This design was run with modified .lib files in place of the original ASAP7 PDK's. Gate delays, capacitances and power were changed (see the excerpt below), so these are not the results of the original ASAP7. The PDK's .lef, .gds and wire RC files are unchanged.

### config.mk
export PLATFORM = asap7
export DESIGN_NAME = mem_arbiter_flat
export DESIGN_NICKNAME = d
export VERILOG_FILES = /design/src/rtl/mem_arbiter_if.sv /design/src/rtl/mem_arbiter.sv /design/src/flat_wrapper.sv
export SDC_FILE = /design/constraint.sdc
export NUM_CORES = 1
export LEC_CHECK = 0
export BUFFER_PORTS_ARGS = -buffer_cell BUFx4_ASAP7_75t_R
export CORE_UTILIZATION = 45
export CORNER = TC
export CTS_CLUSTER_DIAMETER = 40
export DETAILED_ROUTE_END_ITERATION = 12
export GPL_TIMING_DRIVEN = 0
export HOLD_SLACK_MARGIN = 12.0
export PLACE_DENSITY = 0.83
export SLEW_MARGIN = 10
export SYNTH_ARGS = -nofsm -noshare
export SYNTH_HDL_FRONTEND = slang
export SYNTH_SLANG_ARGS = --single-unit
export TC_NLDM_LIB_FILES = /design/modified/asap7sc7p5t_AO_RVT_TT_nldm_211120.lib /design/modified/asap7sc7p5t_INVBUF_RVT_TT_nldm_220122.lib /design/modified/asap7sc7p5t_OA_RVT_TT_nldm_211120.lib /design/modified/asap7sc7p5t_SIMPLE_RVT_TT_nldm_211120.lib /design/modified/asap7sc7p5t_SEQ_RVT_TT_nldm_220123.lib
### constraint.sdc
# times in ps, capacitances in fF
create_clock -name clock -period 230 [get_ports clock]
set_input_delay 11.5 -clock clock [delete_from_list [all_inputs] [get_ports clock]]
set_output_delay 11.5 -clock clock [all_outputs]
set_load 2 [all_outputs]
### src/rtl/mem_arbiter_if.sv
// Bus bundle between the three requesters, the arbiter and the sdram controller.
//   pN_req/we/addr/din : request side, driven by requester N (0=ROM download, 1=CPU, 2=tape/DMA)
//   pN_ack/dout        : completion pulse and read data back to requester N
//   mem_*              : single-access bus towards the sdram controller
//   busy/grant         : arbiter status (grant = owning port, 2'd3 when none)
// Modport slave is the arbiter's view; master is the view of everything around it.
interface mem_arbiter_if #(
    parameter int ADDR_W = 25
);
    logic              p0_req;
    logic              p0_we;
    logic [ADDR_W-1:0] p0_addr;
    logic [7:0]        p0_din;
    logic              p0_ack;
    logic [7:0]        p0_dout;

    logic              p1_req;
    logic              p1_we;
    logic [ADDR_W-1:0] p1_addr;
    logic [7:0]        p1_din;
    logic              p1_ack;
    logic [7:0]        p1_dout;

    logic              p2_req;
    logic              p2_we;
    logic [ADDR_W-1:0] p2_addr;
    logic [7:0]        p2_din;
    logic              p2_ack;
    logic [7:0]        p2_dout;

    logic [ADDR_W-1:0] mem_addr;
    logic [7:0]        mem_din;
    logic              mem_we;
    logic              mem_oe;
    logic [7:0]        mem_dout;

    logic              busy;
    logic [1:0]        grant;

    modport slave (
        input  p0_req, p0_we, p0_addr, p0_din,
        input  p1_req, p1_we, p1_addr, p1_din,
        input  p2_req, p2_we, p2_addr, p2_din,
        input  mem_dout,
        output p0_ack, p0_dout, p1_ack, p1_dout, p2_ack, p2_dout,
        output mem_addr, mem_din, mem_we, mem_oe,
        output busy, grant
    );

    modport master (
        output p0_req, p0_we, p0_addr, p0_din,
        output p1_req, p1_we, p1_addr, p1_din,
        output p2_req, p2_we, p2_addr, p2_din,
        output mem_dout,
        input  p0_ack, p0_dout, p1_ack, p1_dout, p2_ack, p2_dout,
        input  mem_addr, mem_din, mem_we, mem_oe,
        input  busy, grant
    );
endinterface

### src/rtl/mem_arbiter.sv
// Three-port arbiter in front of an 8-bit sdram controller.
// Port 0 (ROM download) has strict priority; ports 1 (CPU) and 2 (tape/DMA)
// share the remaining bandwidth round-robin. One access at a time, each held
// on the memory bus for ACCESS_CYCLES clocks, followed by a one-cycle ack.
//   clock   : single clock, rising edge
//   reset_n : synchronous active-low reset
//   bus     : mem_arbiter_if.slave (requests, acks, read data, memory bus, status)
//
// state  | meaning
// IDLE   | bus free; winner picked and captured when any request is present
// ACCESS | captured request driven on mem_*; lasts ACCESS_CYCLES cycles
// DONE   | ack pulse to the owning port; round-robin pointer updated
module mem_arbiter #(
    parameter int ADDR_W        = 25,
    parameter int ACCESS_CYCLES = 3
) (
    input  logic          clock,
    input  logic          reset_n,
    mem_arbiter_if.slave  bus
);
    typedef enum logic [1:0] {
        IDLE   = 2'd0,
        ACCESS = 2'd1,
        DONE   = 2'd2
    } state_t;

    localparam logic [3:0] LAST_CNT = 4'(ACCESS_CYCLES - 1);
    localparam logic [1:0] NO_PORT  = 2'd3;

    state_t            state;
    state_t            state_next;
    logic [3:0]        cnt;
    logic              rr_prefer_p2;
    logic [1:0]        owner;
    logic [1:0]        winner;
    logic              any_req;
    logic              last_cycle;
    logic              acc_we;
    logic [ADDR_W-1:0] acc_addr;
    logic [7:0]        acc_din;
    logic [7:0]        dout0;
    logic [7:0]        dout1;
    logic [7:0]        dout2;

    always_comb begin
        winner = NO_PORT;
        if (bus.p0_req) begin
            winner = 2'd0;
        end else if (bus.p1_req && bus.p2_req) begin
            winner = rr_prefer_p2 ? 2'd2 : 2'd1;
        end else if (bus.p1_req) begin
            winner = 2'd1;
        end else if (bus.p2_req) begin
            winner = 2'd2;
        end
    end

    assign any_req    = (winner != NO_PORT);
    assign last_cycle = (state == ACCESS) && (cnt == LAST_CNT);

    always_ff @(posedge clock) begin
        if (!reset_n) begin
            state <= IDLE;
        end else begin
            state <= state_next;
        end
    end

    always_comb begin
        state_next = state;
        case (state)
            IDLE:    if (any_req) state_next = ACCESS;
            ACCESS:  if (last_cycle) state_next = DONE;
            DONE:    state_next = IDLE;
            default: state_next = IDLE;
        endcase
    end

    always_ff @(posedge clock) begin
        if (!reset_n) begin
            cnt          <= 4'd0;
            owner        <= NO_PORT;
            rr_prefer_p2 <= 1'b0;
            acc_we       <= 1'b0;
            acc_addr     <= '0;
            acc_din      <= 8'h00;
            dout0        <= 8'h00;
            dout1        <= 8'h00;
            dout2        <= 8'h00;
        end else begin
            case (state)
                IDLE: begin
                    if (any_req) begin
                        cnt   <= 4'd0;
                        owner <= winner;
                        case (winner)
                            2'd0: begin
                                acc_we   <= bus.p0_we;
                                acc_addr <= bus.p0_addr;
                                acc_din  <= bus.p0_din;
                            end
                            2'd1: begin
                                acc_we   <= bus.p1_we;
                                acc_addr <= bus.p1_addr;
                                acc_din  <= bus.p1_din;
                            end
                            2'd2: begin
                                acc_we   <= bus.p2_we;
                                acc_addr <= bus.p2_addr;
                                acc_din  <= bus.p2_din;
                            end
                            default: ;
                        endcase
                    end
                end
                ACCESS: begin
                    cnt <= cnt + 4'd1;
                    // read data is taken on the final bus cycle, before the bus is released
                    if (last_cycle && !acc_we) begin
                        case (owner)
                            2'd0:    dout0 <= bus.mem_dout;
                            2'd1:    dout1 <= bus.mem_dout;
                            2'd2:    dout2 <= bus.mem_dout;
                            default: ;
                        endcase
                    end
                end
                DONE: begin
                    // only ports 1 and 2 move the pointer; a port 0 access leaves it alone
                    if (owner == 2'd1) begin
                        rr_prefer_p2 <= 1'b1;
                    end else if (owner == 2'd2) begin
                        rr_prefer_p2 <= 1'b0;
                    end
                    owner <= NO_PORT;
                end
                default: ;
            endcase
        end
    end

    assign bus.mem_we   = (state == ACCESS) && acc_we;
    assign bus.mem_oe   = (state == ACCESS) && !acc_we;
    assign bus.mem_addr = (state == ACCESS) ? acc_addr : '0;
    assign bus.mem_din  = (state == ACCESS) ? acc_din : 8'h00;

    assign bus.p0_ack  = (state == DONE) && (owner == 2'd0);
    assign bus.p1_ack  = (state == DONE) && (owner == 2'd1);
    assign bus.p2_ack  = (state == DONE) && (owner == 2'd2);
    assign bus.p0_dout = dout0;
    assign bus.p1_dout = dout1;
    assign bus.p2_dout = dout2;

    assign bus.busy  = (state != IDLE);
    assign bus.grant = owner;
endmodule

### src/flat_wrapper.sv
// flat-port wrapper written by rule: the top's interface ports become plain ports
module mem_arbiter_flat 
#(
    parameter int ADDR_W        = 25,
    parameter int ACCESS_CYCLES = 3
)
  (clock, reset_n, bus_p0_req, bus_p0_we, bus_p0_addr, bus_p0_din, bus_p1_req, bus_p1_we, bus_p1_addr, bus_p1_din, bus_p2_req, bus_p2_we, bus_p2_addr, bus_p2_din, bus_mem_dout, bus_p0_ack, bus_p0_dout, bus_p1_ack, bus_p1_dout, bus_p2_ack, bus_p2_dout, bus_mem_addr, bus_mem_din, bus_mem_we, bus_mem_oe, bus_busy, bus_grant);
  mem_arbiter_if #(.ADDR_W(ADDR_W)) bus_i ();
  input  logic clock;
  input  logic reset_n;
  input wire logic [$bits(bus_i.p0_req)-1:0] bus_p0_req;
  input wire logic [$bits(bus_i.p0_we)-1:0] bus_p0_we;
  input wire logic [$bits(bus_i.p0_addr)-1:0] bus_p0_addr;
  input wire logic [$bits(bus_i.p0_din)-1:0] bus_p0_din;
  input wire logic [$bits(bus_i.p1_req)-1:0] bus_p1_req;
  input wire logic [$bits(bus_i.p1_we)-1:0] bus_p1_we;
  input wire logic [$bits(bus_i.p1_addr)-1:0] bus_p1_addr;
  input wire logic [$bits(bus_i.p1_din)-1:0] bus_p1_din;
  input wire logic [$bits(bus_i.p2_req)-1:0] bus_p2_req;
  input wire logic [$bits(bus_i.p2_we)-1:0] bus_p2_we;
  input wire logic [$bits(bus_i.p2_addr)-1:0] bus_p2_addr;
  input wire logic [$bits(bus_i.p2_din)-1:0] bus_p2_din;
  input wire logic [$bits(bus_i.mem_dout)-1:0] bus_mem_dout;
  output wire logic [$bits(bus_i.p0_ack)-1:0] bus_p0_ack;
  output wire logic [$bits(bus_i.p0_dout)-1:0] bus_p0_dout;
  output wire logic [$bits(bus_i.p1_ack)-1:0] bus_p1_ack;
  output wire logic [$bits(bus_i.p1_dout)-1:0] bus_p1_dout;
  output wire logic [$bits(bus_i.p2_ack)-1:0] bus_p2_ack;
  output wire logic [$bits(bus_i.p2_dout)-1:0] bus_p2_dout;
  output wire logic [$bits(bus_i.mem_addr)-1:0] bus_mem_addr;
  output wire logic [$bits(bus_i.mem_din)-1:0] bus_mem_din;
  output wire logic [$bits(bus_i.mem_we)-1:0] bus_mem_we;
  output wire logic [$bits(bus_i.mem_oe)-1:0] bus_mem_oe;
  output wire logic [$bits(bus_i.busy)-1:0] bus_busy;
  output wire logic [$bits(bus_i.grant)-1:0] bus_grant;
  assign bus_i.p0_req = bus_p0_req;
  assign bus_i.p0_we = bus_p0_we;
  assign bus_i.p0_addr = bus_p0_addr;
  assign bus_i.p0_din = bus_p0_din;
  assign bus_i.p1_req = bus_p1_req;
  assign bus_i.p1_we = bus_p1_we;
  assign bus_i.p1_addr = bus_p1_addr;
  assign bus_i.p1_din = bus_p1_din;
  assign bus_i.p2_req = bus_p2_req;
  assign bus_i.p2_we = bus_p2_we;
  assign bus_i.p2_addr = bus_p2_addr;
  assign bus_i.p2_din = bus_p2_din;
  assign bus_i.mem_dout = bus_mem_dout;
  assign bus_p0_ack = bus_i.p0_ack;
  assign bus_p0_dout = bus_i.p0_dout;
  assign bus_p1_ack = bus_i.p1_ack;
  assign bus_p1_dout = bus_i.p1_dout;
  assign bus_p2_ack = bus_i.p2_ack;
  assign bus_p2_dout = bus_i.p2_dout;
  assign bus_mem_addr = bus_i.mem_addr;
  assign bus_mem_din = bus_i.mem_din;
  assign bus_mem_we = bus_i.mem_we;
  assign bus_mem_oe = bus_i.mem_oe;
  assign bus_busy = bus_i.busy;
  assign bus_grant = bus_i.grant;
  mem_arbiter #(.ADDR_W(ADDR_W), .ACCESS_CYCLES(ACCESS_CYCLES)) u_core (.clock(clock), .reset_n(reset_n), .bus(bus_i));
endmodule
### asap7_excerpts/config.mk
# Excerpt of asap7/config.mk
# A value set with ?= is a default, which the design's own settings replace.
export DONT_USE_CELLS          = *x1p*_ASAP7* *xp*_ASAP7*
export DONT_USE_CELLS          += SDF* ICG*
export PLACE_DENSITY ?= 0.60
export MIN_ROUTING_LAYER       ?= M2
export MIN_CLK_ROUTING_LAYER   ?= M4
export MAX_ROUTING_LAYER       ?= M7
### asap7_excerpts/tech.lef
# Excerpt of asap7/lef/asap7_tech_1x_201209.lef
LAYER M1
  TYPE ROUTING ;
  DIRECTION VERTICAL ;
  PITCH 0.036 ;
  WIDTH 0.018 ;
END M1
LAYER M2
  TYPE ROUTING ;
  DIRECTION HORIZONTAL ;
  WIDTH 0.018 ;
  PITCH 0.045 0.036 ;
END M2
LAYER M3
  TYPE ROUTING ;
  DIRECTION VERTICAL ;
  PITCH 0.036 ;
  WIDTH 0.018 ;
END M3
LAYER M4
  TYPE ROUTING ;
  DIRECTION HORIZONTAL ;
  PITCH 0.048 ;
  WIDTH 0.024 ;
END M4
LAYER M5
  TYPE ROUTING ;
  DIRECTION VERTICAL ;
  PITCH 0.048 ;
  WIDTH 0.024 ;
END M5
LAYER M6
  TYPE ROUTING ;
  DIRECTION HORIZONTAL ;
  PITCH 0.064 ;
  WIDTH 0.032 ;
END M6
LAYER M7
  TYPE ROUTING ;
  DIRECTION VERTICAL ;
  PITCH 0.064 ;
  WIDTH 0.032 ;
  TYPE ROUTING ;
  DIRECTION VERTICAL ;
END M7
# Excerpt of asap7/lef/asap7sc7p5t_28_R_1x_220121a.lef
SITE asap7sc7p5t
  CLASS CORE ;
  SIZE 0.054 BY 0.270 ;
END asap7sc7p5t
### asap7_excerpts/setRC.tcl
# Excerpt of asap7/setRC.tcl
# kohm/um and fF/um, for estimates until the routed wires are extracted.
set_layer_rc -layer M2 -resistance 4.62311E-02 -capacitance 1.84542E-01
set_layer_rc -layer M3 -resistance 3.63251E-02 -capacitance 1.53955E-01
set_layer_rc -layer M4 -resistance 2.03083E-02 -capacitance 1.89434E-01
set_layer_rc -layer M5 -resistance 1.93005E-02 -capacitance 1.71593E-01
set_layer_rc -layer M6 -resistance 1.18619E-02 -capacitance 1.76146E-01
set_layer_rc -layer M7 -resistance 1.25311E-02 -capacitance 1.47030E-01
set_wire_rc -signal -resistance 3.23151E-02 -capacitance 1.73323E-01
set_wire_rc -clock -resistance 5.13971E-02 -capacitance 1.44549E-01
### asap7_excerpts/modified/cells.lib
/* Modified .lib (not the original ASAP7 values) */
/* Excerpt of the modified library that the flow read. Cells: for some kinds of gate, the type with
   the most total area after synthesis (run 1). Some cells of the worst setup path after layout (run
   1) are included. Delay tables are given for some arcs of that path, cut to the rows and columns
   near its slews and loads. Where several tables fit an arc's edges, the slowest sets its delay;
   tables that set no delay on this path are left out. Further tables are examples, with their first
   few index points only. All files have the units and conditions of the first. Other cells,
   attributes and tables are omitted. */
/* /design/modified/asap7sc7p5t_AO_RVT_TT_nldm_211120.lib (modified) */
library (asap7sc7p5t_AO_RVT_TT_nldm_211120) {
  delay_model : table_lookup;
  capacitive_load_unit (1,ff);
  leakage_power_unit : "1pW";
  time_unit : "1ps";
  voltage_unit : "1V";
  nom_voltage : 0.7;
  lu_table_template (delay_template_7x7_x1) {
    variable_1 : input_net_transition;
    variable_2 : total_output_net_capacitance;
  }
  cell (AO32x1_ASAP7_75t_R) {
    area : 0.11664;
    leakage_power () {
      value : 270.012;
    }
    pin (Y) {
      direction : output;
      function : "(A1 * A2 * A3) + (B1 * B2)";
      max_capacitance : 46.08;
      timing () {
        related_pin : "A1";
        timing_sense : positive_unate;
        timing_type : combinational;
        cell_rise (delay_template_7x7_x1) {
          index_1 ("5, 10, 20");
          index_2 ("0.72, 1.44");
          values ( \
            "18.3259, 21.3653", \
            "19.3969, 22.4807", \
            "21.9377, 25.0134" \
          );
        }
      }
    }
    pin (A1) {
      direction : input;
      capacitance : 0.366751;
    }
    pin (A2) {
      direction : input;
      capacitance : 0.304317;
    }
    pin (A3) {
      direction : input;
      capacitance : 0.339689;
    }
    pin (B1) {
      direction : input;
      capacitance : 0.323427;
    }
    pin (B2) {
      direction : input;
      capacitance : 0.292827;
    }
  }
}
/* /design/modified/asap7sc7p5t_INVBUF_RVT_TT_nldm_220122.lib (modified) */
library (asap7sc7p5t_INVBUF_RVT_TT_nldm_211120) {
  lu_table_template (delay_template_7x7_x1) {
    variable_1 : input_net_transition;
    variable_2 : total_output_net_capacitance;
  }
  power_lut_template (power_template_7x7_x1) {
    variable_1 : input_transition_time;
    variable_2 : total_output_net_capacitance;
  }
  cell (BUFx2_ASAP7_75t_R) {
    area : 0.0729;
    leakage_power () {
      value : 241.474;
    }
    pin (Y) {
      direction : output;
      function : "A";
      max_capacitance : 92.16;
      internal_power () {
        related_pin : "A";
        rise_power (power_template_7x7_x1) {
          index_1 ("5, 10");
          index_2 ("1.44, 2.88, 5.76");
          values ( \
            "0.144248, 0.151146, 0.157375", \
            "0.141223, 0.147548, 0.154602" \
          );
        }
      }
    }
    pin (A) {
      direction : input;
      capacitance : 0.528936;
    }
  }
  cell (BUFx3_ASAP7_75t_R) {
    area : 0.08748;
    pin (Y) {
      direction : output;
      function : "A";
      max_capacitance : 92.16;
      timing () {
        related_pin : "A";
        timing_sense : positive_unate;
        timing_type : combinational;
        cell_fall (delay_template_7x7_x1) {
          index_1 ("20, 40");
          index_2 ("2.88, 5.76");
          values ( \
            "18.1773, 20.9796", \
            "22.9182, 25.8134" \
          );
        }
      }
    }
    pin (A) {
      direction : input;
      capacitance : 0.623294;
    }
  }
  cell (INVx1_ASAP7_75t_R) {
    area : 0.04374;
    leakage_power () {
      value : 62.4137;
    }
    pin (Y) {
      direction : output;
      function : "!A";
      max_capacitance : 46.08;
    }
    pin (A) {
      direction : input;
      capacitance : 0.51454;
    }
  }
  cell (INVx3_ASAP7_75t_R) {
    area : 0.0729;
    pin (Y) {
      direction : output;
      function : "!A";
      max_capacitance : 92.16;
      timing () {
        related_pin : "A";
        timing_sense : negative_unate;
        timing_type : combinational;
        cell_fall (delay_template_7x7_x1) {
          index_1 ("20, 40");
          index_2 ("1.44, 2.88, 5.76");
          values ( \
            "7.96677, 10.4384, 14.2218", \
            "10.3565, 13.796, 18.9906" \
          );
        }
      }
    }
    pin (A) {
      direction : input;
      capacitance : 1.46649;
    }
  }
}
/* /design/modified/asap7sc7p5t_OA_RVT_TT_nldm_211120.lib (modified) */
library (asap7sc7p5t_OA_RVT_TT_nldm_211120) {
  lu_table_template (delay_template_7x7_x1) {
    variable_1 : input_net_transition;
    variable_2 : total_output_net_capacitance;
  }
  power_lut_template (power_template_7x7_x1) {
    variable_1 : input_transition_time;
    variable_2 : total_output_net_capacitance;
  }
  cell (OA211x2_ASAP7_75t_R) {
    area : 0.11664;
    leakage_power () {
      value : 293.125;
    }
    pin (Y) {
      direction : output;
      function : "(A1 * B * C) + (A2 * B * C)";
      max_capacitance : 92.16;
      timing () {
        related_pin : "C";
        timing_sense : positive_unate;
        timing_type : combinational;
        when : "(A1 * A2 * B)";
        cell_fall (delay_template_7x7_x1) {
          index_1 ("10, 20, 40");
          index_2 ("1.44, 2.88");
          values ( \
            "49.0828, 54.2625", \
            "53.4721, 58.6462", \
            "63.213, 68.3795" \
          );
        }
      }
      internal_power () {
        related_pin : "C";
        when : "(!A1 * A2 * B)";
        rise_power (power_template_7x7_x1) {
          index_1 ("5, 10");
          index_2 ("1.44, 2.88, 5.76");
          values ( \
            "0.228064, 0.235555, 0.245126", \
            "0.225675, 0.233335, 0.243564" \
          );
        }
      }
    }
    pin (A1) {
      direction : input;
      capacitance : 0.351426;
    }
    pin (A2) {
      direction : input;
      capacitance : 0.372174;
    }
    pin (B) {
      direction : input;
      capacitance : 0.283545;
    }
    pin (C) {
      direction : input;
      capacitance : 0.291207;
    }
  }
}
/* /design/modified/asap7sc7p5t_SIMPLE_RVT_TT_nldm_211120.lib (modified) */
library (asap7sc7p5t_SIMPLE_RVT_TT_nldm_211120) {
  lu_table_template (delay_template_7x7_x1) {
    variable_1 : input_net_transition;
    variable_2 : total_output_net_capacitance;
  }
  cell (AND2x2_ASAP7_75t_R) {
    area : 0.08748;
    leakage_power () {
      value : 170.756;
    }
    pin (Y) {
      direction : output;
      function : "(A * B)";
      max_capacitance : 92.16;
      timing () {
        related_pin : "A";
        timing_sense : positive_unate;
        timing_type : combinational;
        cell_rise (delay_template_7x7_x1) {
          index_1 ("5, 10");
          index_2 ("1.44, 2.88, 5.76");
          values ( \
            "13.7351, 16.2679, 20.6683", \
            "14.5913, 17.1164, 21.5337" \
          );
        }
      }
    }
    pin (A) {
      direction : input;
      capacitance : 0.376994;
    }
    pin (B) {
      direction : input;
      capacitance : 0.410531;
    }
  }
  cell (NAND2x1_ASAP7_75t_R) {
    area : 0.08748;
    leakage_power () {
      value : 187.945;
    }
    pin (Y) {
      direction : output;
      function : "(!A) + (!B)";
      max_capacitance : 46.08;
      timing () {
        related_pin : "A";
        timing_sense : negative_unate;
        timing_type : combinational;
        cell_rise (delay_template_7x7_x1) {
          index_1 ("5, 10, 20");
          index_2 ("0.72, 1.44, 2.88");
          values ( \
            "12.5563, 16.143, 23.1386", \
            "14.6319, 18.3363, 25.3086", \
            "19.0583, 22.6929, 29.7516" \
          );
        }
      }
    }
    pin (A) {
      direction : input;
      capacitance : 0.841656;
    }
    pin (B) {
      direction : input;
      capacitance : 0.841781;
    }
  }
  cell (NOR2x1_ASAP7_75t_R) {
    area : 0.08748;
    leakage_power () {
      value : 97.6547;
    }
    pin (Y) {
      direction : output;
      function : "(!A * !B)";
      max_capacitance : 46.08;
      timing () {
        related_pin : "A";
        timing_sense : negative_unate;
        timing_type : combinational;
        cell_rise (delay_template_7x7_x1) {
          index_1 ("5, 10, 20");
          index_2 ("0.72, 1.44");
          values ( \
            "9.4011, 12.243", \
            "10.9242, 13.7885", \
            "13.3423, 16.5296" \
          );
        }
      }
    }
    pin (A) {
      direction : input;
      capacitance : 0.761034;
    }
    pin (B) {
      direction : input;
      capacitance : 0.773057;
    }
  }
  cell (OR4x1_ASAP7_75t_R) {
    area : 0.10206;
    pin (Y) {
      direction : output;
      function : "(A) + (B) + (C) + (D)";
      max_capacitance : 46.08;
      timing () {
        related_pin : "D";
        timing_sense : positive_unate;
        timing_type : combinational;
        cell_fall (delay_template_7x7_x1) {
          index_1 ("5, 10");
          index_2 ("0.72, 1.44");
          values ( \
            "34.4736, 38.3001", \
            "35.4235, 39.2382" \
          );
        }
      }
    }
    pin (A) {
      direction : input;
      capacitance : 0.482902;
    }
    pin (B) {
      direction : input;
      capacitance : 0.447003;
    }
    pin (C) {
      direction : input;
      capacitance : 0.443699;
    }
    pin (D) {
      direction : input;
      capacitance : 0.459458;
    }
  }
  cell (OR4x2_ASAP7_75t_R) {
    area : 0.11664;
    pin (Y) {
      direction : output;
      function : "(A) + (B) + (C) + (D)";
      max_capacitance : 92.16;
      timing () {
        related_pin : "A";
        timing_sense : positive_unate;
        timing_type : combinational;
        cell_fall (delay_template_7x7_x1) {
          index_1 ("10, 20, 40");
          index_2 ("1.44, 2.88, 5.76, 11.52");
          values ( \
            "38.9773, 43.4084, 50.3539, 61.6439", \
            "41.0476, 45.4702, 52.4355, 63.7219", \
            "46.2924, 50.7136, 57.6501, 68.9448" \
          );
        }
      }
    }
    pin (A) {
      direction : input;
      capacitance : 0.481344;
    }
    pin (B) {
      direction : input;
      capacitance : 0.446777;
    }
    pin (C) {
      direction : input;
      capacitance : 0.444142;
    }
    pin (D) {
      direction : input;
      capacitance : 0.458248;
    }
  }
  cell (OR5x1_ASAP7_75t_R) {
    area : 0.11664;
    leakage_power () {
      value : 100.637;
    }
    pin (Y) {
      direction : output;
      function : "(A) + (B) + (C) + (D) + (E)";
      max_capacitance : 46.08;
    }
    pin (A) {
      direction : input;
      capacitance : 0.418495;
    }
    pin (B) {
      direction : input;
      capacitance : 0.38043;
    }
    pin (C) {
      direction : input;
      capacitance : 0.379085;
    }
    pin (D) {
      direction : input;
      capacitance : 0.379595;
    }
    pin (E) {
      direction : input;
      capacitance : 0.409815;
    }
  }
}
/* /design/modified/asap7sc7p5t_SEQ_RVT_TT_nldm_220123.lib (modified) */
library (asap7sc7p5t_SEQ_RVT_TT_nldm_220123) {
  lu_table_template (delay_template_7x7) {
    variable_1 : input_net_transition;
    variable_2 : total_output_net_capacitance;
  }
  power_lut_template (passive_power_template_7x1) {
    variable_1 : input_transition_time;
  }
  cell (DFFHQNx1_ASAP7_75t_R) {
    area : 0.2916;
    leakage_power () {
      value : 470.961;
    }
    pin (QN) {
      direction : output;
      function : "IQN";
      max_capacitance : 46.08;
      timing () {
        related_pin : "CLK";
        timing_sense : non_unate;
        timing_type : rising_edge;
        cell_rise (delay_template_7x7) {
          index_1 ("10, 20");
          index_2 ("1.44, 2.88");
          values ( \
            "50.8152, 58.3564", \
            "53.9119, 61.4523" \
          );
        }
      }
    }
    pin (CLK) {
      direction : input;
      capacitance : 0.403526;
      internal_power () {
        when : "(!D * !QN)";
        fall_power (passive_power_template_7x1) {
          index_1 ("5, 10");
          values ( \
            "0.579575, 0.576109" \
          );
        }
      }
    }
    pin (D) {
      direction : input;
      capacitance : 0.474999;
    }
    ff (IQN,IQNN) {
      clocked_on : "CLK";
      next_state : "!D";
    }
  }
}
The following results are with the modified .lib, not the original.
# Cells and area after synthesis (run 1), for the excerpt's cell types
synth_cell_usage:
  columns: ["cell_type", "count", "area_um2"]
  rows:
  - ["DFFHQNx1", 67, 19.537]
  - ["BUFx2", 93, 6.780]
  - ["OA211x2", 50, 5.832]
  - ["AO32x1", 36, 4.199]
  - ["NAND2x1", 38, 3.324]
  - ["NOR2x1", 35, 3.062]
  - ["INVx1", 33, 1.443]
  - ["AND2x2", 13, 1.137]
  - ["OR5x1", 8, 0.933]
  - ["OR4x1", 9, 0.919]
  - ["BUFx3", 3, 0.262]
  - ["INVx3", 3, 0.219]
  - ["OR4x2", 1, 0.117]
  - ["types not in the excerpt (13)", 89, 8.486]
  - ["all cells", 478, 56.250]

# Slew, load and delay along the final worst setup path (run 1)
# Loads are pin plus wire capacitance. Wire resistance can move a delay away from a plain table lookup.
layout_path_start:
  path_type: "reg-to-reg"
  launch_clk_at_ps: 45.3
layout_arcs:
  columns: ["cell_type", "pins", "edge_in_out", "wire_delay_in_ps", "input_slew_ps", "fanout", "output_load_fF", "arc_delay_ps", "out_arrival_ps"]
  rows:
  - ["DFFHQNx1", "CLK -> QN", "rise -> rise", 0.0, 16.1, 2, 2.45, 57.9, 103.2]
  - ["INVx3", "A -> Y", "rise -> fall", 0.3, 32.3, 4, 2.39, 11.4, 114.8]
  - ["OR4x2", "A -> Y", "fall -> fall", 0.2, 12.6, 4, 4.78, 48.1, 163.1]
  - ["BUFx3", "A -> Y", "fall -> fall", 0.9, 29.5, 5, 3.00, 20.4, 184.4]
  - ["OR4x1", "D -> Y", "fall -> fall", 0.3, 9.2, 1, 0.70, 35.2, 219.9]
  - ["OA211x2", "C -> Y", "fall -> fall", 0.1, 13.3, 1, 0.84, 48.4, 268.3]
layout_path_end:
  arrival_ps: 268.5
  required_ps: 269.5
  setup_slack_ps: 1.1

The following results are with the modified .lib, not the original.
==> flow_metrics.py, run 1 <==
metrics = {
    "run_status": {
        "outcome": "complete, no violations",
    },
    "worst_setup_path": {
        "cp_num_buf_inv": 2,
        "critPathKind": "reg -> reg",
        "endpoint_kind": "register",
        "path_cells": "INVx3 > OR4x2 > BUFx3 > OR4x1 > OA211x2",
        "max_stage_delay_ps": 58,
        "r2r-start": "u_core.cnt[0]",
        "ff2ff_setup_slack_ps": 1,
        "worstSetupStartpointType": "register",
        "r2r_end": "u_core.bus.p2_dout[3]",
        "crit_required_ps": 270,
        "r2r_cells": 5,
        "crit_fanout": 5,
        "crit_arrival_ps": 268,
        "cp_slowest_cell": "DFFHQNx1",
        "critPathTopFamily": "simple AND/OR/NAND/NOR gates",
    },
    "routing": {
        "wl_m2_um": 540,
        "drtPass1Iterations": 4,
        "drt_iter0_drc": 185,
        "via_count": 5355,
        "drcViolationCount": 0,
        "dr_wl_m3_um": 751,
        "wl_per_cell_um": 2.114,
        "highest_layer": "M5",
        "routed_wl_mm": 1.619,
        "viasPerCell": 6.991,
        "m4WireLength_um": 185,
        "ant_nets": 0,
    },
    "placed_design": {
        "dp_hpwl_mm": 1.234,
        "port_buffers": 178,
        "place_congestion": 0.5766,
        "dp_cells": 738,
    },
    "floorplanning": {
        "io_pins": 180,
        "num_rows": 41,
        "die_w_um": 13.18,
        "die_area_um2": 173.7,
        "core_um2": 123.1,
        "die_h_um": 13.18,
        "start_util": 0.4568,
    },
    "finish": {
        "drive_gt1_frac": 0.5687,
        "area_delta_synth_final_pct": 43.31,
        "antenna_cells": 0,
        "final_cell_mix": "BUFx4 (187), BUFx2 (84), DFFHQNx1 (67), OA211x2 (50), AO21x1 (46)",
        "finalNetCount": 794,
        "final_common_cell": "BUFx4",
        "final_cells": 766,
    },
    "cts": {
        "clk_latency_ps": 45,
        "clk_pin_slew_worst_paths_ps": 16,
        "cts_tree": "built",
        "clockBufferDepth": 2,
        "cts_max_level": 3,
        "cts-buffers-inserted": 9,
        "cts_num_sinks": 67,
        "clockRootBuffer": "BUFx4",
    },
    "power_and_ir_drop": {
        "power_density_nw_per_um2": 10650,
        "vdd_ir_drop_max_mv": 5.751,
        "p_leak_nw": 150.3,
    },
    "sta": {
        "fmax_mhz": 4368,
        "hold_viol": 0,
        "worstMarginPinSlew_ps": 59.22,
        "worst_clock_skew_ps": 2.441,
        "worst_hold_slack_ps": 15.09,
        "finalSetupViolCount": 0,
        "fin_crit_sh": 0.9954,
        "finalCriticalPeriod_ps": 228.9,
        "slew_headroom": 0.8149,
        "tns_ps": 0,
        "rsz0062_at_grt": "yes",
        "maxSlewViolCount": 0,
    },
    "logic_synthesis": {
        "syn_area_um2": 56.25,
        "ys_ff_latch": 67,
        "syn_area_per_cell_um2": 0.1177,
        "ys.warnings.count": 1,
        "synth.distinct_cells": 26,
        "synth_seq_area_share": 0.3473,
        "synth_cells": 478,
        "synth_nets": 593,
    },
    "grt": {
        "grtUsageTotal": 0.1119,
        "grt_first_pass_wirelength_mm": 2.494,
        "gr-total-overflow": 0,
        "grt_max_degree": 13,
        "grt_pass1_vias": 5232,
    },
    "hold_path": {
        "hp-class": "in -> reg",
        "hold_path_end": "u_core.bus.p1_dout[1]",
        "min_from": "reset_n",
        "hold_path_depth": 4,
    },
    "job": {
        "drv_cap": 0,
    },
}
[cells in the mapped netlist]
library cell | number | share of area
INVx1 | 33 | 0.026
DFFHQNx1 | 67 | 0.35
AND5x1 | 8 | 0.017
INVx2 | 2 | 0.0021
AO21x1 | 46 | 0.072
AND4x1 | 3 | 0.0054
BUFx4f | 2 | 0.0041
BUFx6f | 2 | 0.0052
OA211x2 | 50 | 0.10
AND2x2 | 13 | 0.020
AO32x1 | 36 | 0.075
BUFx3 | 3 | 0.0047
OR4x2 | 1 | 0.0021
OR3x2 | 1 | 0.0018
BUFx2 | 93 | 0.12
INVx3 | 3 | 0.0039
OR4x1 | 9 | 0.016
OR5x1 | 8 | 0.017
NAND2x2 | 1 | 0.0026
AND3x1 | 10 | 0.016
NAND2x1 | 38 | 0.059
NOR2x1 | 35 | 0.054
OAI21x1 | 4 | 0.0083
AND4x2 | 1 | 0.0021
OR3x1 | 3 | 0.0047
OA21x2 | 6 | 0.011
[sequential cells by signal, summed over array words and instances, names as in the netlist]
register and count:
u_core.acc_addr 25, u_core.acc_din 8, u_core.bus.p0_dout 8, u_core.bus.p1_dout 8
u_core.bus.p2_dout 8, u_core.cnt 4, u_core.bus.grant 2, u_core.state 2
u_core.acc_we 1, u_core.rr_prefer_p2 1
[through the flow]
step	util	total power, mW	setup WS (ps)	instance area, um2
after floorplan	-	0.5478	-3.708	56.25
after global placement	0.6237	0.6266	-12.76	76.81
after CTS	0.6531	0.8511	-8.383	80.42
after detailed placement	0.6237	0.6292	-14.10	76.81
after global routing	0.6546	0.8825	-6.600	80.61
final	0.6546	0.8582	1.063	80.61
[cell families after synthesis]
group,after synthesis,synth area share
compound gates,142,0.2691
simple gates,131,0.2175
buf+inv,138,0.1661
flops,67,0.3473
[repair_timing]
action,4_1_cts,5_1_grt
resized for setup,15,12
pin swaps,14,31
hold buffers,10,4
cloned,0,1
endpoints found under the hold margin,12,4
endpoints found under the setup margin,77,83
setup buffers,13,4
[routing by layer]
metal	vias up	global-route usage
M7	-	0
M6	0	0
M5	0	0.07287
M4	151	0.04814
M3	455	0.2136
M2	2694	0.2202
M1	2055	-
[where the power goes]
group | leakage [nW] | total, mW | internal [mW] | switching (mW)
logic | 116 | 0.245 | 0.147 | 0.0977
clock network | 3.55 | 0.218 | 0.0974 | 0.121
registers | 30.7 | 0.395 | 0.379 | 0.0161
total | 150 | 0.858 | 0.623 | 0.235
[worst min-delay path, stage by stage]
cell and delay (ps):
BUFx2 13, BUFx2 19, AND5x1 16, AO21x1 13
[worst max-delay path by stage]
stage	cells after the start	slack, ps	to	from
2_1_floorplan	6	-4	u_core.bus.p0_dout[7]	u_core.cnt[0]
3_3_place_gp	6	-13	u_core.bus.p0_dout[7]	u_core.cnt[0]
3_5_place_dp	5	-14	bus_mem_addr[22]	u_core.state[0]
4_1_cts	6	-8	u_core.bus.p0_dout[7]	u_core.cnt[0]
5_1_grt	6	-7	bus_mem_addr[16]	u_core.state[1]
6_report	5	1	u_core.bus.p2_dout[3]	u_core.cnt[0]
[final cells by class]
class / count / area, um2
plain buffers: 80 / 6.590
clock buffers: 11 / 1.327
clock inverters: 5 / 0.4082
fillers: 640 / 42.53
inverters: 38 / 1.823
multi-input cells: 273 / 27.60
flip-flops and latches: 67 / 19.54
well taps: 82 / 2.391
repair buffers: 210 / 20.94
Power figures use the tool's default switching activity.
==> run 2, diff against run 1 <==
PLACE_DENSITY = 0.78   (was 0.83)
The following results are with the modified .lib, not the original.
==> flow_metrics.py, run 2 (synthesis results as in run 1) <==
metrics = {
    "floorplanning": {
        "die_h_um": 13.18,
        "io_pins": 180,
        "die_w_um": 13.18,
        "start_util": 0.4568,
        "core_um2": 123.1,
        "num_rows": 41,
        "die_area_um2": 173.7,
    },
    "hold_path": {
        "min_from": "reset_n",
        "hp-class": "in -> reg",
        "hold_path_end": "u_core.bus.p1_dout[1]",
        "hold_path_depth": 4,
    },
    "cts": {
        "clk_pin_slew_worst_paths_ps": 16,
        "cts_tree": "built",
        "clockBufferDepth": 2,
        "clockRootBuffer": "BUFx4",
        "cts_max_level": 3,
        "clk_latency_ps": 47,
        "cts-buffers-inserted": 9,
        "cts_num_sinks": 67,
    },
    "power_and_ir_drop": {
        "power_density_nw_per_um2": 10470,
        "vdd_ir_drop_max_mv": 6.107,
        "p_leak_nw": 150.0,
    },
    "grt": {
        "grt_max_degree": 13,
        "grt_pass1_vias": 5169,
        "grt_first_pass_wirelength_mm": 2.453,
        "grtUsageTotal": 0.1100,
        "gr-total-overflow": 0,
    },
    "sta": {
        "maxSlewViolCount": 0,
        "finalSetupViolCount": 6,
        "slew_headroom": 0.8079,
        "tns_ps": -42.49,
        "rsz0062_at_grt": "yes",
        "finalCriticalPeriod_ps": 239.3,
        "worstMarginPinSlew_ps": 61.48,
        "fmax_mhz": 4179,
        "fin_crit_sh": 1.040,
        "worst_clock_skew_ps": 3.140,
        "worst_hold_slack_ps": 14.37,
        "fin_ws_ps": -9.286,
        "hold_viol": 0,
    },
    "finish": {
        "drive_gt1_frac": 0.5656,
        "final_cell_mix": "BUFx4 (187), BUFx2 (83), DFFHQNx1 (67), OA211x2 (50), AO21x1 (46)",
        "finalNetCount": 796,
        "antenna_cells": 0,
        "final_common_cell": "BUFx4",
        "final_cells": 768,
        "largest_reg_flops": 25,
        "area_delta_synth_final_pct": 43.08,
        "regMostFlops": "u_core.acc_addr",
    },
    "worst_setup_path": {
        "critPathTopFamily": "simple AND/OR/NAND/NOR gates",
        "crit_arrival_ps": 280,
        "endpoint_kind": "register",
        "crit_path_frequent_cell": "BUFx6f",
        "crit_fanout": 5,
        "r2r-start": "u_core.cnt[0]",
        "crit_required_ps": 270,
        "cp_slowest_cell": "DFFHQNx1",
        "worstSetupStartpointType": "register",
        "startpoint": "u_core.cnt[0]",
        "path_cells": "INVx3 > OR4x2 > BUFx6f > BUFx6f > OR5x1 > OA211x2",
        "critPathKind": "reg -> reg",
        "ff2ff_setup_slack_ps": -9,
        "r2r_cells": 6,
        "max_stage_delay_ps": 63,
        "r2r_end": "u_core.bus.p0_dout[2]",
        "cp_num_buf_inv": 3,
    },
    "routing": {
        "drcViolationCount": 0,
        "wl_per_cell_um": 2.068,
        "routed_wl_mm": 1.588,
        "via_count": 5274,
        "ant_nets": 0,
        "drt_iter0_drc": 105,
        "viasPerCell": 6.867,
        "drtPass1Iterations": 4,
    },
    "placed_design": {
        "pre_cts_slack_ps": -13.91,
        "port_buffers": 178,
        "place_congestion": 0.5752,
        "dp_hpwl_mm": 1.224,
        "dp_cells": 738,
    },
    "job": {
        "drv_cap": 0,
    },
    "run_status": {
        "outcome": "complete, but fails checks",
        "violations": "negative setup slack",
    },
}
-- run 2: changes by cell type in the layout (fill, tap and decap cells not counted), moves of 2 or more --
| cell | before | now |
|---|---|---|
| NAND2x2 | 5 | 2 |
| BUFx12f | 2 | 0 |
| BUFx4f | 1 | 3 |
| NAND2x1 | 34 | 37 |
| INVx4 | 2 | 6 |
| INVx3 | 6 | 2 |
| BUFx6f | 7 | 11 |
-- run 2: layer usage --
metal	track usage	vias up	routed length, um
M1	-	2059	-
M2	0.2154	2643	517
M3	0.2077	430	735
M4	0.04994	142	192
M5	0.07287	0	142
M6	0	0	0
M7	0	-	0
-- run 2: how the worst max path moves through the flow --
stage	to	slack, ps	cells past startpoint
3_5_place_dp	u_core.bus.p0_dout[7]	-14	6
3_3_place_gp	u_core.bus.p0_dout[7]	-13	6
5_1_grt	u_core.bus.p0_dout[2]	-15	6
4_1_cts	u_core.bus.p0_dout[7]	-17	6
2_1_floorplan	u_core.bus.p0_dout[7]	-4	6
6_report	u_core.bus.p0_dout[2]	-9	6
-- run 2: worst reg2reg max path: stages, from the launching register on --
cell and delay [ps]:
DFFHQNx1 63, INVx3 12, OR4x2 49, BUFx6f 19, BUFx6f 12, OR5x1 34, OA211x2 46
-- run 2: area by class of cell --
cell class	instances	area, um2
inverters	38	1.852
plain buffers	78	6.299
fillers	682	42.66
clock buffers	10	1.123
repair buffers	214	21.36
flip-flops and latches	67	19.54
well taps	82	2.391
clock inverters	6	0.4811
multi-input cells	273	27.44
-- run 2: metrics by stage --
stage | power (mW) | instance area, um2 | util
detailed placement | 0.6296 | 76.81 | 0.6237
CTS | 0.8373 | 80.20 | 0.6513
global route | 0.8680 | 80.48 | 0.6536
finish | 0.8429 | 80.48 | 0.6536
global placement | 0.6272 | 76.81 | 0.6237
floorplan | 0.5478 | 56.25 | -
-- run 2: repair_timing --
| action | CTS | global route |
|---|---|---|
| endpoints found under the hold margin | 12 | 6 |
| setup buffers | 11 | 7 |
| pin swaps | 22 | 37 |
| gates cloned | 0 | 1 |
| endpoints found under the setup margin | 77 | 76 |
| gates resized for setup | 24 | 16 |
| hold buffers | 10 | 7 |
-- run 2: power breakdown --
part | switching [mW] | total (mW) | internal, mW
combinational | 0.0970 | 0.244 | 0.147
sequential | 0.0157 | 0.394 | 0.378
clock | 0.121 | 0.204 | 0.0834
==> run 3, diff against run 2 <==
CORE_UTILIZATION = 54   (was 45)
PLACE_DENSITY = 0.87   (was 0.78)
clock period = 290 ps   (was 230 ps; I/O delays follow)
The following results are with the modified .lib, not the original.
==> flow_metrics.py, run 3 (synthesis results as in run 1) <==
metrics = {
    "cts": {
        "clockBufferDepth": 2,
        "clockRootBuffer": "BUFx2",
        "cts_max_level": 3,
        "cts_tree": "built",
        "cts-buffers-inserted": 9,
        "clk_latency_ps": 45,
        "cts_num_sinks": 67,
        "clk_pin_slew_worst_paths_ps": 24,
    },
    "worst_setup_path": {
        "endpoint_kind": "primary output",
        "cp_slowest_cell": "DFFHQNx1",
        "worstSetupStartpointType": "register",
        "path_cells": "INVx1 > NAND2x2 > BUFx2 > NOR2x1 > BUFx4",
        "r2r_cells": 6,
        "crit_arrival_ps": 265,
        "critPathTopFamily": "buffers and inverters",
        "cp_num_buf_inv": 3,
        "max_stage_delay_ps": 70,
        "path_depth": 5,
        "crit_required_ps": 276,
        "crit_fanout": 10,
        "critPathKind": "reg -> out",
    },
    "routing": {
        "routed_wl_mm": 1.527,
        "drtPass1Iterations": 4,
        "ant_nets": 0,
        "wl_per_cell_um": 2.012,
        "drcViolationCount": 0,
        "drt_iter0_drc": 182,
        "wl_m2_um": 489,
        "viasPerCell": 6.972,
        "dr_wl_m3_um": 717,
        "m4WireLength_um": 190,
        "via_count": 5292,
    },
    "sta": {
        "hold_viol": 0,
        "worstMarginPinSlew_ps": 58.89,
        "worst_clock_skew_ps": 3.227,
        "tns_ps": 0,
        "worst_hold_slack_ps": 21.04,
        "finalCriticalPeriod_ps": 279.5,
        "fin_ws_ps": 10.52,
        "fmax_mhz": 3578,
        "slew_headroom": 0.8160,
        "fin_crit_sh": 0.9637,
        "finalSetupViolCount": 0,
        "maxSlewViolCount": 0,
    },
    "finish": {
        "drive_gt1_frac": 0.5635,
        "regMostFlops": "u_core.acc_addr",
        "largest_reg_flops": 25,
        "fin_util": 0.7813,
        "finalNetCount": 795,
        "final_cell_mix": "BUFx4 (178), BUFx2 (112), DFFHQNx1 (67), OA211x2 (50), AO21x1 (46)",
        "final_cells": 759,
        "n_fill_cell": 544,
        "area_delta_synth_final_pct": 40.88,
        "final_common_cell": "BUFx4",
        "antenna_cells": 0,
    },
    "placed_design": {
        "dp_cells": 730,
        "pre_cts_slack_ps": 39.46,
        "port_buffers": 178,
        "place_congestion": 0.5685,
        "dp_hpwl_mm": 1.216,
    },
    "grt": {
        "grt_pass1_vias": 5094,
        "grtUsageTotal": 0.1241,
        "grt_first_pass_wirelength_mm": 2.377,
        "gr-total-overflow": 0,
        "grt_max_degree": 13,
    },
    "run_status": {
        "outcome": "complete, no violations",
    },
    "power_and_ir_drop": {
        "power_density_nw_per_um2": 8261,
        "p_leak_nw": 146.7,
        "vdd_ir_drop_max_mv": 4.055,
    },
    "hold_path": {
        "hold_path_depth": 5,
        "hp-class": "in -> reg",
    },
    "floorplanning": {
        "core_um2": 101.4,
        "die_w_um": 12.21,
        "io_pins": 180,
        "num_rows": 37,
        "die_h_um": 12.21,
        "start_util": 0.5546,
        "die_area_um2": 149.0,
    },
    "job": {
        "drv_cap": 0,
    },
}
-- run 3: cell count changes in the layout (fill, tap and decap cells not counted), moves of 2 or more --
| cell | delta |
|---|---|
| BUFx2 | +29 |
| BUFx3 | -11 |
| BUFx4 | -9 |
| BUFx6f | -9 |
| INVx4 | -4 |
| BUFx10 | +2 |
| INVx3 | +2 |
-- run 3: worst min-delay path, stage by stage --
cell and delay [ps]:
BUFx2 11, BUFx4 18, AND5x1 13, AO21x1 13, BUFx2 12
-- run 3: path summary, 6_finish.rpt --
kind | from | endpoint | slack, ps
max reg2reg | u_core.cnt[0] | u_core.bus.p0_dout[7] | 36
max | u_core.state[0] | bus_mem_din[5] | 11
min reg2reg | u_core.cnt[3] | u_core.cnt[3] | 66
min | bus_mem_dout[4] | u_core.bus.p1_dout[4] | 21
-- run 3: area by class of cell --
cell class	instances	area, um2	area share
plain buffers	100	7.567	0.09549
clock buffers	12	1.268	0.01601
clock inverters	4	0.3499	0.004416
inverters	38	1.779	0.02245
multi-input cells	273	27.43	0.3461
flip-flops and latches	67	19.54	0.2466
well taps	74	2.158	0.02723
repair buffers	191	19.16	0.2418
-- run 3: timing repair --
item,4_1_cts,5_1_grt
endpoints found under the hold margin,12,0
resized for setup,1,0
setup buffers,0,3
setup endpoints to repair,30,30
pin swaps,0,1
hold buffers,10,0
-- run 3: stage by stage --
stage | instance area [um2] | total power, mW
after floorplan | 56.25 | 0.4345
after global placement | 76.57 | 0.4969
after global routing | 79.24 | 0.6737
after CTS | 78.98 | 0.6521
final | 79.24 | 0.6546
after detailed placement | 76.57 | 0.4988
-- run 3: report_power, final --
group	switching (mW)	total (mW)	internal [mW]
clock	0.0943	0.162	0.0672
combinational	0.0739	0.183	0.109
sequential	0.0127	0.310	0.298
-- run 3: layer usage --
metal | up-vias | GRT usage | share of wire
M7 | - | 0 | 0
M6 | 0 | 0 | 0
M5 | 2 | 0.06882 | 0.085
M4 | 139 | 0.06041 | 0.12
M3 | 438 | 0.2437 | 0.47
M2 | 2656 | 0.2389 | 0.32
M1 | 2057 | - | -
